**src/rtl/dest_vc_buffer_pkg.sv**
```systemverilog
// Shared word format and backpressure constants for the arbiter and the
// destination VC buffer.
package dest_vc_buffer_pkg;
  localparam int DATA_WIDTH    = 5;
  localparam int VC_SEL_BIT    = 4;
  localparam int NUM_LANES     = 2;
  localparam int NUM_VCS       = 2;
  localparam int LANE0         = 0;
  localparam int LANE1         = 1;
  localparam int VC0           = 0;
  localparam int VC1           = 1;
  localparam int DEF_DEPTH     = 4;
  localparam int DEF_AF_MARGIN = 1;

  typedef struct packed {
    logic                  vld;
    logic [DATA_WIDTH-1:0] data;
  } laneWord_t;
endpackage

```
**src/rtl/dest_vc_buffer_fifo.sv**
```systemverilog
// First-word-fall-through circular FIFO with overflow/underflow strobes and a
// look-ahead almost-full flag computed from the post-update count.
module sync_fifo #(
  parameter int DATA_WIDTH = 5,
  parameter int DEPTH      = 4,
  parameter int AF_MARGIN  = 1
) (
  input  logic                  clk,
  input  logic                  reset,
  input  logic                  push,
  input  logic [DATA_WIDTH-1:0] pushData,
  input  logic                  pop,
  output logic [DATA_WIDTH-1:0] popData,
  output logic                  empty,
  output logic                  full,
  output logic                  almostFullNext,
  output logic                  ovf,
  output logic                  unf
);
  localparam int AW = $clog2(DEPTH);

  logic [DATA_WIDTH-1:0] mem [DEPTH];
  logic [AW-1:0]         rdPtr, wrPtr;
  logic [AW:0]           count, countNext;
  logic                  doPush, doPop;

  assign empty  = (count == '0);
  assign full   = (count == (AW+1)'(DEPTH));
  assign doPop  = pop & ~empty;
  // a pop on a full FIFO frees the slot the push lands in
  assign doPush = push & (~full | doPop);
  assign ovf    = push & ~doPush;
  assign unf    = pop & empty;

  always_comb begin
    countNext = count;
    if (doPush && !doPop)      countNext = count + (AW+1)'(1);
    else if (doPop && !doPush) countNext = count - (AW+1)'(1);
  end

  assign almostFullNext = (countNext >= (AW+1)'(DEPTH - AF_MARGIN));
  assign popData        = empty ? '0 : mem[rdPtr];

  always_ff @(posedge clk) begin
    if (reset) begin
      rdPtr <= '0;
      wrPtr <= '0;
      count <= '0;
    end else begin
      if (doPush) wrPtr <= wrPtr + AW'(1);
      if (doPop)  rdPtr <= rdPtr + AW'(1);
      count <= countNext;
    end
  end

  always_ff @(posedge clk)
    if (doPush) mem[wrPtr] <= pushData;
endmodule

```
**src/rtl/dest_vc_buffer.sv**
```systemverilog
// Receive side of the arbitration stage: steers each lane word into one of two
// VC FIFOs by its select bit, and returns per-lane pause plus a sticky error.
module dest_vc_buffer
  import dest_vc_buffer_pkg::*;
#(
  parameter int DEPTH     = DEF_DEPTH,
  parameter int AF_MARGIN = DEF_AF_MARGIN
) (
  input  logic                  clk,
  input  logic                  reset,
  input  logic [DATA_WIDTH-1:0] dataIn0,
  input  logic [DATA_WIDTH-1:0] dataIn1,
  input  logic [1:0]            validBitsIn,
  input  logic                  popVC0_p0,
  input  logic                  popVC1_p0,
  input  logic                  popVC0_p1,
  input  logic                  popVC1_p1,
  output logic [DATA_WIDTH-1:0] dataVC0_p0,
  output logic [DATA_WIDTH-1:0] dataVC1_p0,
  output logic [DATA_WIDTH-1:0] dataVC0_p1,
  output logic [DATA_WIDTH-1:0] dataVC1_p1,
  output logic                  emptyVC0_p0,
  output logic                  emptyVC1_p0,
  output logic                  emptyVC0_p1,
  output logic                  emptyVC1_p1,
  output logic [1:0]            pause,
  output logic                  error
);
  laneWord_t [NUM_LANES-1:0]                           lane;
  logic [NUM_LANES-1:0][NUM_VCS-1:0]                   push, pop, empty, full, afNext, ovf, unf;
  logic [NUM_LANES-1:0][NUM_VCS-1:0][DATA_WIDTH-1:0]   head;
  logic [NUM_LANES-1:0]                                pauseQ;
  logic                                                errQ;
  logic                                                unusedFull;

  assign lane[LANE0] = '{vld: validBitsIn[LANE0], data: dataIn0};
  assign lane[LANE1] = '{vld: validBitsIn[LANE1], data: dataIn1};

  assign pop[LANE0][VC0] = popVC0_p0;
  assign pop[LANE0][VC1] = popVC1_p0;
  assign pop[LANE1][VC0] = popVC0_p1;
  assign pop[LANE1][VC1] = popVC1_p1;

  for (genvar l = 0; l < NUM_LANES; l++) begin : gLane
    for (genvar v = 0; v < NUM_VCS; v++) begin : gVc
      assign push[l][v] = lane[l].vld && (lane[l].data[VC_SEL_BIT] == 1'(v));
      sync_fifo #(.DATA_WIDTH(DATA_WIDTH), .DEPTH(DEPTH), .AF_MARGIN(AF_MARGIN)) uFifo (
        .clk           (clk),
        .reset         (reset),
        .push          (push[l][v]),
        .pushData      (lane[l].data),
        .pop           (pop[l][v]),
        .popData       (head[l][v]),
        .empty         (empty[l][v]),
        .full          (full[l][v]),
        .almostFullNext(afNext[l][v]),
        .ovf           (ovf[l][v]),
        .unf           (unf[l][v])
      );
    end
  end

  assign unusedFull = ^full;

  always_ff @(posedge clk) begin
    if (reset) begin
      pauseQ <= '0;
      errQ   <= 1'b0;
    end else begin
      for (int l = 0; l < NUM_LANES; l++) pauseQ[l] <= |afNext[l];
      errQ <= errQ | (|ovf) | (|unf);
    end
  end

  assign pause       = pauseQ;
  assign error       = errQ;
  assign dataVC0_p0  = head[LANE0][VC0];
  assign dataVC1_p0  = head[LANE0][VC1];
  assign dataVC0_p1  = head[LANE1][VC0];
  assign dataVC1_p1  = head[LANE1][VC1];
  assign emptyVC0_p0 = empty[LANE0][VC0];
  assign emptyVC1_p0 = empty[LANE0][VC1];
  assign emptyVC0_p1 = empty[LANE1][VC0];
  assign emptyVC1_p1 = empty[LANE1][VC1];
endmodule

```
**config.mk**
```make
export PLATFORM = ihp-sg13g2
export DESIGN_NAME = dest_vc_buffer
export DESIGN_NICKNAME = d
export VERILOG_FILES = /design/src/rtl/dest_vc_buffer_pkg.sv /design/src/rtl/dest_vc_buffer_fifo.sv /design/src/rtl/dest_vc_buffer.sv
export SDC_FILE = /design/constraint.sdc
export NUM_CORES = 1
export LEC_CHECK = 0
export BUFFER_PORTS_ARGS = -buffer_cell sg13g2_buf_2
export CAP_MARGIN = 5
export CORE_AREA = 18 18 154 170
export DETAILED_ROUTE_END_ITERATION = 7
export DIE_AREA = 0 0 172 188
export GPL_TIMING_DRIVEN = 0
export PLACE_DENSITY = 0.77
export SLEW_MARGIN = 20
export SYNTH_ARGS = -nofsm -noshare
export SYNTH_HDL_FRONTEND = slang
export SYNTH_SLANG_ARGS = --single-unit
```
**constraint.sdc**
```tcl
create_clock -name clk -period 0.95 [get_ports clk]
set_input_delay 0.19 -clock clk [delete_from_list [all_inputs] [get_ports clk]]
set_output_delay 0.19 -clock clk [all_outputs]
set_load 0.01 [all_outputs]
```
==> flow_metrics.tcl, run 1 <==
set metrics [dict create \
    hpwl_um 12200 \
    synth_area_per_cell_um2 21.8 \
    final_cell_area_um2 14400 \
    grt_pass1_wl_um 29900 \
    path_cells "buf_2 -> mux4_1 -> nor2b_1 -> buf_2" \
    setup_ws_ns -0.341 \
    cts.sinks 119 \
    slew_headroom_pct 89.0 \
    synth-seq-cells 119 \
    grt_max_degree 17 \
    htreeDepth 5 \
    ys_seq_area_share_pct 54.4 \
    antenna_found_initial 0 \
    fin_cells 760 \
    drive_above_1_share_pct 25.4 \
    overflow 0 \
    drc 0 \
    p_leak_nw 483 \
    cts_tree "done" \
    diodes 0 \
    critPathMaxFanout 5 \
    hold_class "in2reg" \
    die_width_um 172 \
    crit_slowest_cell "dfrbpq_2" \
    wl_per_cell_um 25.8 \
    required_ns 0.76 \
    numCtsBuffers 49 \
    n_fill_cell 800 \
    drt-pass1-iter-count 4 \
    cp_common_cell "buf_2" \
    fin_skew_ns 0.00986 \
    clkTransAtPathRegs_ns 0.02 \
    die_y_um 188 \
    io_pins 45 \
    cpPeakStageDelay_ns 0.24 \
    final_cell_mix "tiehi (119), dfrbpq_1 (102), mux2_1 (71), buf_1 (62), buf_8 (61)" \
    violations "max-fanout violations, negative setup slack" \
    die_area_um2 32300 \
    grt_use_total_pct 8.06 \
    finalCriticalPeriod_ns 1.29 \
    start_util_pct 53.7 \
    fmax_mhz 775 \
    ctsRootBufferMaster "buf_8" \
    status "finished, violations left" \
    row_count 39 \
    grt_pass1_vias 4387 \
    gp_congestion 0.485 \
    endpoint_kind "output pin" \
    place_area_um2 12000 \
    finalMaxSlewViolations 0 \
    multi_input_area_um2 4330 \
    vdd_drop_max_mv 27.3 \
    postRouteAntennaNets 0 \
    insertion_delay_ns 0.36 \
    port_buffers 32 \
    hold_violations 0 \
    drtIter0Drc 235 \
    area_growth_pct 34.2 \
    critical_path.top_delay_family "flip-flops" \
    final_common_cell "tiehi" \
    setup_viol 103 \
    tns_ns -13.94 \
    tightestPinTransition_ns 0.275 \
    seq_area_um2 5860 \
    fin_total_pwr_mw 15.9 \
    rsz0062_at_grt "true" \
    yosysWarnings 1 \
    fin_crit_sh_pct 136 \
    ys_types 39 \
    cp_data_arrival_time_ns 1.10 \
    core_area_um2 20000 \
    num_vias 4243 \
    drv_cap 0 \
    via_per_inst 5.58 \
    synth_area_um2 10700 \
    synthCells 492 \
    dp_slack_ns -0.390 \
    cts_buffer_depth 3 \
    n_tap_cell 0 \
    powerDensity_nw_per_um2 1110 \
    drv_fanout 1 \
    path_class "reg2out" \
    setup.worst_path.start_class "flop" \
    fin_nets 770 \
    dp.cells 657 \
    cp_num_buf_inv 2 \
    postRouteWirelength_um 19600 \
]
final cells by class:
cell class,count,share of cell area [%]
plain buffers,31,2.56
multi-input cells,311,30.1
tie cells,119,6.00
repair buffers,110,9.31
clock inverters,9,0.341
clock buffers,50,10.5
inverters,11,0.467
flip-flops and latches,119,40.7
sequential cells by signal, summed over array words and instances, names as in the netlist, named ones only:
register / cells
pause: 2
gLane.gVc.uFifo.count: 12
gLane.gVc.uFifo.rdPtr: 8
error: 1
gLane.gVc.uFifo.wrPtr: 8
gLane.gVc.uFifo.mem: 80
stage by stage:
step,util [%],hold WS (ns)
after CTS,71.2,0.0484
final,72.1,0.0543
after global placement,59.5,0.264
after floorplan,-,0.254
after detailed placement,60.1,0.265
after global routing,72.1,0.0637
cells in the mapped netlist (all sizes together):
master	number	share of area (%)
dfrbpq	119	54
mux2	71	12
buf	50	5.5
nor2	30	2.2
nor2b	30	2.6
a21oi	26	2.4
nand2	24	1.8
mux4	20	7.1
nand2b	16	1.5
o21ai	14	1.2
nand3	13	1.1
inv	11	0.58
nor3	11	1.3
xnor2	11	1.5
and2	9	0.76
or2	8	0.68
nand3b	7	0.83
nand4	4	0.41
xor2	4	0.54
a22oi	3	0.30
and3	3	0.36
a21o	2	0.24
a221oi	1	0.14
and4	1	0.14
nor4	1	0.10
or3	1	0.12
or4	1	0.14
tiehi	1	0.068
final timing paths:
path | start | endpoint | slack, ns | cells after the start
worst min register to register | gLane[1].gVc[0].uFifo.mem[2][4]$_DFFE_PP_ | gLane[1].gVc[0].uFifo.mem[2][4]$_DFFE_PP_ | 0.27 | 1
worst max-delay path | flop | dataVC0_p0[3] | -0.34 | 4
worst min-delay path | reset | gLane[1].gVc[0].uFifo.count[2]$_SDFF_PP0_ | 0.05 | 2
worst max register to register | gLane[0].gVc[0].uFifo.count[2]$_SDFF_PP0_ | gLane[0].gVc[0].uFifo.mem[3][0]$_DFFE_PP_ | -0.20 | 7
repair_timing:
action	in CTS	in global routing
hold buffers	0	0
endpoints found under the setup margin	133	122
pin swaps	27	16
cloned	0	0
setup buffers	50	31
gates resized for setup	75	34
per-layer routing:
metal	routed length, um	global-route usage, %	up-vias	share of wire (%)
Metal4	512	0.0677	0	2.6
Metal3	7410	11.6	87	38
Metal2	11700	21.4	1934	60
Metal1	-	-	2222	-
Metal5	0	0	-	0
power breakdown:
part	internal, mW	switching, mW	total, mW
clock network	5.02	1.98	7.00
registers	7.56	0.241	7.80
logic	0.700	0.427	1.13
total	13.3	2.65	15.9
logic make-up after synthesis:
| group | count (synthesis) | synth area share (%) |
|---|---|---|
| AND/OR/NAND/NOR | 159 | 14.0 |
| flip-flops | 119 | 54.4 |
| multiplexers | 91 | 19.1 |
| buffers and inverters | 61 | 6.11 |
| AO/OA/AOI/OAI | 46 | 4.22 |
| XOR/XNOR | 15 | 2.03 |
| other | 1 | 0.0677 |
(Power assumes the default switching activity.)
==> run 2, diff against run 1 <==
--- a/config.mk
+++ b/config.mk
@@ -7,10 +7,11 @@
 export LEC_CHECK = 0
 export BUFFER_PORTS_ARGS = -buffer_cell sg13g2_buf_2
 export CAP_MARGIN = 5
-export CORE_AREA = 18 18 154 170
+export CORE_AREA = 20 20 156 172
 export DETAILED_ROUTE_END_ITERATION = 7
-export DIE_AREA = 0 0 172 188
+export DIE_AREA = 0 0 176 192
 export GPL_TIMING_DRIVEN = 0
+export MAX_ROUTING_LAYER = Metal4
 export PLACE_DENSITY = 0.77
 export SLEW_MARGIN = 20
 export SYNTH_ARGS = -nofsm -noshare
==> run 2 against run 1 <==
  * The run still ends with max-fanout violations, negative setup slack unresolved
  * Clock power decreased by 0.7%
  * Flip-flop and latch count stayed put
  * Global-route usage grew 2.5 points
  * Highest routed layer unchanged
==> flow_metrics.tcl, run 2 (synthesis results as in run 1) <==
set metrics [dict create \
    antenna_found_initial 0 \
    largest_reg_flops 80 \
    n_tap_cell 0 \
    holdPathEnd "gLane[1].gVc[0].uFifo.count[2]$_SDFF_PP0_" \
    timing.reg2reg.setup_slack_ns -0.21 \
    hold_violations 0 \
    grt_pass1_wl_um 29200 \
    rsz0062_at_grt "true" \
    clkTransAtPathRegs_ns 0.02 \
    fmax_mhz 790 \
    finalMaxSlewViolations 0 \
    hold_class "in2reg" \
    drive_above_1_share_pct 25.3 \
    drt-pass1-iter-count 4 \
    cts.sinks 119 \
    final_common_cell "tiehi" \
    setup_viol 100 \
    path_cells "mux4_1 -> nor2b_2 -> buf_2" \
    drv_fanout 1 \
    grt_max_degree 17 \
    tns_ns -14.18 \
    postRouteAntennaNets 0 \
    fin_skew_ns 0.00854 \
    n_fill_cell 848 \
    die_area_um2 33800 \
    via_per_inst 5.53 \
    largest-register "gLane.gVc.uFifo.mem" \
    hpwl_um 12300 \
    insertion_delay_ns 0.36 \
    critPathMaxFanout 5 \
    hold_depth 2 \
    postRouteWirelength_um 18800 \
    path_class "reg2out" \
    port_buffers 32 \
    setup.worst_path.start_class "flop" \
    fin_total_pwr_mw 15.8 \
    p_leak_nw 485 \
    holdCritStartpoint "reset" \
    regToRegStartpoint "gLane[0].gVc[1].uFifo.count[1]$_SDFF_PP0_" \
    slew_headroom_pct 89.5 \
    io_pins 45 \
    grt_pass1_vias 4361 \
    die_width_um 176 \
    fin_nets 767 \
    setup_ws_ns -0.315 \
    required_ns 0.76 \
    final_cell_mix "tiehi (119), dfrbpq_1 (103), mux2_1 (71), buf_1 (60), buf_8 (58)" \
    numCtsBuffers 49 \
    crit_slowest_cell "dfrbpq_2" \
    cpPeakStageDelay_ns 0.27 \
    largest_registers "gLane.gVc.uFifo.mem (80), gLane.gVc.uFifo.count (12)" \
    cts_buffer_depth 3 \
    overflow 0 \
    cts_tree "done" \
    endpoint_kind "output pin" \
    drc 0 \
    drtIter0Drc 224 \
    row_count 39 \
    core_area_um2 20000 \
    tightestPinTransition_ns 0.264 \
    violations "max-fanout violations, negative setup slack" \
    finalCriticalPeriod_ns 1.27 \
    area_growth_pct 33.2 \
    grt_use_total_pct 10.5 \
    worstRegToRegCells 8 \
    start_util_pct 53.5 \
    vdd_drop_max_mv 12.9 \
    htreeDepth 5 \
    ctsRootBufferMaster "buf_8" \
    cp_data_arrival_time_ns 1.08 \
    worst_r2r_endpoint "gLane[0].gVc[1].uFifo.mem[3][3]$_DFFE_PP_" \
    gp_congestion 0.626 \
    num_vias 4177 \
    wl_per_cell_um 24.9 \
    diodes 0 \
    fin_crit_sh_pct 133 \
    status "finished, violations left" \
    drv_cap 0 \
    die_y_um 192 \
    powerDensity_nw_per_um2 1110 \
]
==> run 2: cell types whose count changed in the layout (fill, tap and decap cells not counted), moves of 2 or more <==
cell,previous run,this run
buf_2,39,42
buf_8,61,58
nand2_2,8,10
buf_1,62,60
a21oi_2,9,7
a21oi_1,17,19
nand2_1,16,14
==> run 2: metal layers <==
metal	track usage, %	vias up	wire length [um]
Metal5	-	-	0
Metal4	0	0	498
Metal3	10.9	78	7390
Metal2	20.7	1886	10900
Metal1	-	2213	-
==> run 2: power breakdown <==
group	switching (mW)	total [mW]	internal (mW)
clock network	1.94	6.95	5.01
registers	0.229	7.79	7.56
logic	0.406	1.09	0.687
total	2.58	15.8	13.3
==> run 2: area by class of cell <==
type	count	area [um2]	area share [%]
clock buffer	49	1500	10.5
sequential	119	5860	41.1
tie	119	864	6.05
timing repair buffer	107	1230	8.63
multi-input combinational	311	4340	30.4
clock inverter	9	49.0	0.343
inverter	11	61.7	0.432
buffer	31	365	2.56
==> run 2: worst max-delay path, delay by kind of cell, from the launching register on <==
kind                   cells  cell delay [ns]
flip-flops                 1             0.27
buffers and inverters      1             0.08
AND/OR/NAND/NOR            1             0.09
multiplexers               1             0.27
==> run 2: timing repair <==
| item | in CTS | in global routing |
|---|---|---|
| gates cloned | 0 | 0 |
| pin swaps | 32 | 30 |
| hold buffers | 0 | 0 |
| resized for setup | 78 | 28 |
| setup buffers | 56 | 23 |
| endpoints found under the setup margin | 132 | 127 |
==> run 2: per-stage QoR <==
step	hold WS, ns	std cells	setup slack [ns]	utilization (%)	cell area [um2]
3_5_place_dp	0.266	657	-0.381	59.9	12000
6_report	0.0613	756	-0.315	71.3	14300
3_3_place_gp	0.263	642	-0.225	59.3	11900
2_1_floorplan	0.254	610	-0.0168	-	11600
4_1_cts	0.0379	746	-0.328	70.8	14200
5_1_grt	0.0741	756	-0.382	71.3	14300
==> run 2: how the worst max path moves through the flow <==
stage	endpoint	slack (ns)
2_1_floorplan	gLane[1].gVc[1].uFifo.mem[1][0]$_DFFE_PP_	-0.02
3_3_place_gp	gLane[0].gVc[1].uFifo.mem[0][3]$_DFFE_PP_	-0.22
3_5_place_dp	gLane[0].gVc[0].uFifo.mem[0][0]$_DFFE_PP_	-0.38
4_1_cts	dataVC0_p0[0]	-0.33
5_1_grt	dataVC0_p1[1]	-0.38
6_report	dataVC1_p1[2]	-0.32
==> run 3, diff against run 2 <==
--- a/config.mk
+++ b/config.mk
@@ -7,12 +7,12 @@
 export LEC_CHECK = 0
 export BUFFER_PORTS_ARGS = -buffer_cell sg13g2_buf_2
 export CAP_MARGIN = 5
-export CORE_AREA = 20 20 156 172
+export CORE_AREA = 20 20 155 171
 export DETAILED_ROUTE_END_ITERATION = 7
-export DIE_AREA = 0 0 176 192
+export DIE_AREA = 0 0 175 191
 export GPL_TIMING_DRIVEN = 0
 export MAX_ROUTING_LAYER = Metal4
-export PLACE_DENSITY = 0.77
+export PLACE_DENSITY = 0.75
 export SLEW_MARGIN = 20
 export SYNTH_ARGS = -nofsm -noshare
 export SYNTH_HDL_FRONTEND = slang
==> constraint.sdc (replaced) <==
create_clock -name clk -period 1.3 [get_ports clk]
set_input_delay 0.26 -clock clk [delete_from_list [all_inputs] [get_ports clk]]
set_output_delay 0.26 -clock clk [all_outputs]
set_load 0.01 [all_outputs]
==> run 3 against run 2 <==
  * Register-to-register slack better by 0.32 ns
  * Combinational power is 31% lower
  * The run still ends with max-fanout violations, negative setup slack unresolved
  * Hold slack better by 0.057 ns
  * Cell count decreased by 5.0%
  * Critical path type unchanged
  * Count of clock-buffer cells in the layout stayed put
  * Critical path depth unchanged
  * Utilization is 2.0 points lower
  * Highest routed layer unchanged
  * Via count decreased by 7.0%
  * Non-clock buffer count decreased by 38
  * Global-route usage shrank 0.62 points
  * Largest power group unchanged
==> flow_metrics.tcl, run 3 (synthesis results as in run 1) <==
set metrics [dict create \
    fin_crit_sh_pct 101 \
    fmax_mhz 762 \
    drv_fanout 1 \
    die_area_um2 33400 \
    die_width_um 175 \
    insertion_delay_ns 0.36 \
    num_vias 3883 \
    wl_metal2_um 10300 \
    ctsRootBufferMaster "buf_8" \
    finalCriticalPeriod_ns 1.31 \
    die_y_um 191 \
    antenna_found_initial 0 \
    multi_input_area_um2 4240 \
    vdd_drop_max_mv 9.56 \
    rsz0062_at_grt "true" \
    start_util_pct 54.1 \
    wl_metal4_um 188 \
    setup.worst_path.start_class "flop" \
    critical_path.top_delay_family "flip-flops" \
    cp_data_arrival_time_ns 1.05 \
    grt_pass1_vias 4119 \
    port_buffers 32 \
    cp_num_buf_inv 1 \
    violations "max-fanout violations, negative setup slack" \
    cts.sinks 119 \
    htreeDepth 5 \
    drive_above_1_share_pct 21.4 \
    drv_cap 0 \
    numCtsBuffers 49 \
    cts_buffer_depth 3 \
    setup_ws_ns -0.0127 \
    timing.reg2reg.setup_slack_ns 0.11 \
    hpwl_um 12200 \
    final_common_cell "tiehi" \
    largest_registers "gLane.gVc.uFifo.mem (80), gLane.gVc.uFifo.count (12)" \
    drc 0 \
    hold_class "in2reg" \
    fin_nets 729 \
    core_area_um2 19800 \
    status "finished, violations left" \
    grt_use_total_pct 9.92 \
    clkTransAtPathRegs_ns 0.02 \
    setup_viol 13 \
    seq_area_um2 5840 \
    overflow 0 \
    path_cells "mux4_1 -> nor2b_2 -> buf_2" \
    top_layer_used "Metal4" \
    powerDensity_nw_per_um2 840 \
    wl_per_cell_um 23.9 \
    endpoint_kind "output pin" \
    final_cell_area_um2 13700 \
    largest_reg_flops 80 \
    largest-register "gLane.gVc.uFifo.mem" \
    diodes 0 \
    area_growth_pct 28.1 \
    tightestPinTransition_ns 0.264 \
    cpPeakStageDelay_ns 0.26 \
    required_ns 1.04 \
    final_cell_mix "tiehi (119), dfrbpq_1 (111), mux2_1 (71), buf_8 (45), buf_2 (42)" \
    postRouteWirelength_um 17200 \
    place_area_um2 12000 \
    critPathMaxFanout 5 \
    slew_headroom_pct 89.5 \
    path_class "reg2out" \
    hold_violations 0 \
    n_fill_cell 862 \
    final_core_util_pct 69.3 \
    grt_pass1_wl_um 27200 \
    row_count 39 \
    via_per_inst 5.41 \
    fin_skew_ns 0.00415 \
    io_pins 45 \
    gp_congestion 0.614 \
    drt-pass1-iter-count 4 \
    cts_tree "done" \
    drtIter0Drc 189 \
    crit_slowest_cell "dfrbpq_2" \
    tns_ns -0.0860 \
    cts_hold_buf 0 \
    metal3RoutedLength_um 6750 \
    finalMaxSlewViolations 0 \
    n_tap_cell 0 \
    p_leak_nw 495 \
    grt_max_degree 17 \
    postRouteAntennaNets 0 \
]
-- run 3: cell count changes in the layout (fill, tap and decap cells not counted), moves of 5 or more --
cell      delta
dfrbpq_2     -8
nand2_2      -5
dfrbpq_1     +8
buf_1       -29
nand2_1      +5
buf_8       -13
-- run 3: area by class of cell --
cell class	instances	share of cell area (%)
Buffer	40	3.24
Clock buffer	49	11.0
Clock inverter	9	0.357
Inverter	11	0.449
Multi-Input combinational cell	311	30.9
Sequential cell	119	42.6
Tie cell	119	6.29
Timing Repair Buffer	60	5.27
-- run 3: worst reg2reg max path, stage delays in order (launching register included) --
cell	delay (ns)
dfrbpq_1	0.21
buf_8	0.10
buf_1	0.06
nor2_1	0.05
a21oi_2	0.14
inv_2	0.05
nor3_2	0.22
mux2_1	0.22
-- run 3: worst paths after layout --
path                                                   from                                        end  cells past startpoint
setup / recovery                                       flop                              dataVC0_p1[3]                      3
hold / removal                                        reset  gLane[1].gVc[0].uFifo.count[2]$_SDFF_PP0_                      2
setup reg to reg  gLane[0].gVc[1].uFifo.count[1]$_SDFF_PP0_  gLane[0].gVc[1].uFifo.mem[0][2]$_DFFE_PP_                      7
hold reg to reg   gLane[0].gVc[0].uFifo.mem[3][4]$_DFFE_PP_  gLane[0].gVc[0].uFifo.mem[3][4]$_DFFE_PP_                      1
-- run 3: timing repair --
action	in CTS	in global routing
resized for setup	25	13
pin swaps	4	3
setup endpoints to repair	32	24
setup buffers	6	7
endpoints found under the hold margin	0	0
-- run 3: layer usage --
layer,vias to the layer above,global-route usage (%)
Metal5,-,-
Metal4,0,0
Metal3,50,10.2
Metal2,1696,19.5
Metal1,2137,-
-- run 3: where the power goes --
| group | switching [mW] | total [mW] | internal, mW |
|---|---|---|---|
| combinational | 0.278 | 0.753 | 0.475 |
| clock | 1.44 | 5.10 | 3.66 |
| sequential | 0.159 | 5.68 | 5.52 |
-- run 3: through the flow --
| stage | cells | power [mW] | setup WS, ns | hold slack [ns] |
|---|---|---|---|---|
| CTS | 716 | 11.6 | -0.0425 | 0.114 |
| global placement | 642 | 6.38 | 0.0565 | 0.264 |
| global route | 718 | 11.9 | -0.0702 | 0.129 |
| finish | 718 | 11.5 | -0.0127 | 0.118 |
| detailed placement | 657 | 6.42 | -0.100 | 0.268 |
| floorplan | 610 | 6.24 | 0.277 | 0.254 |
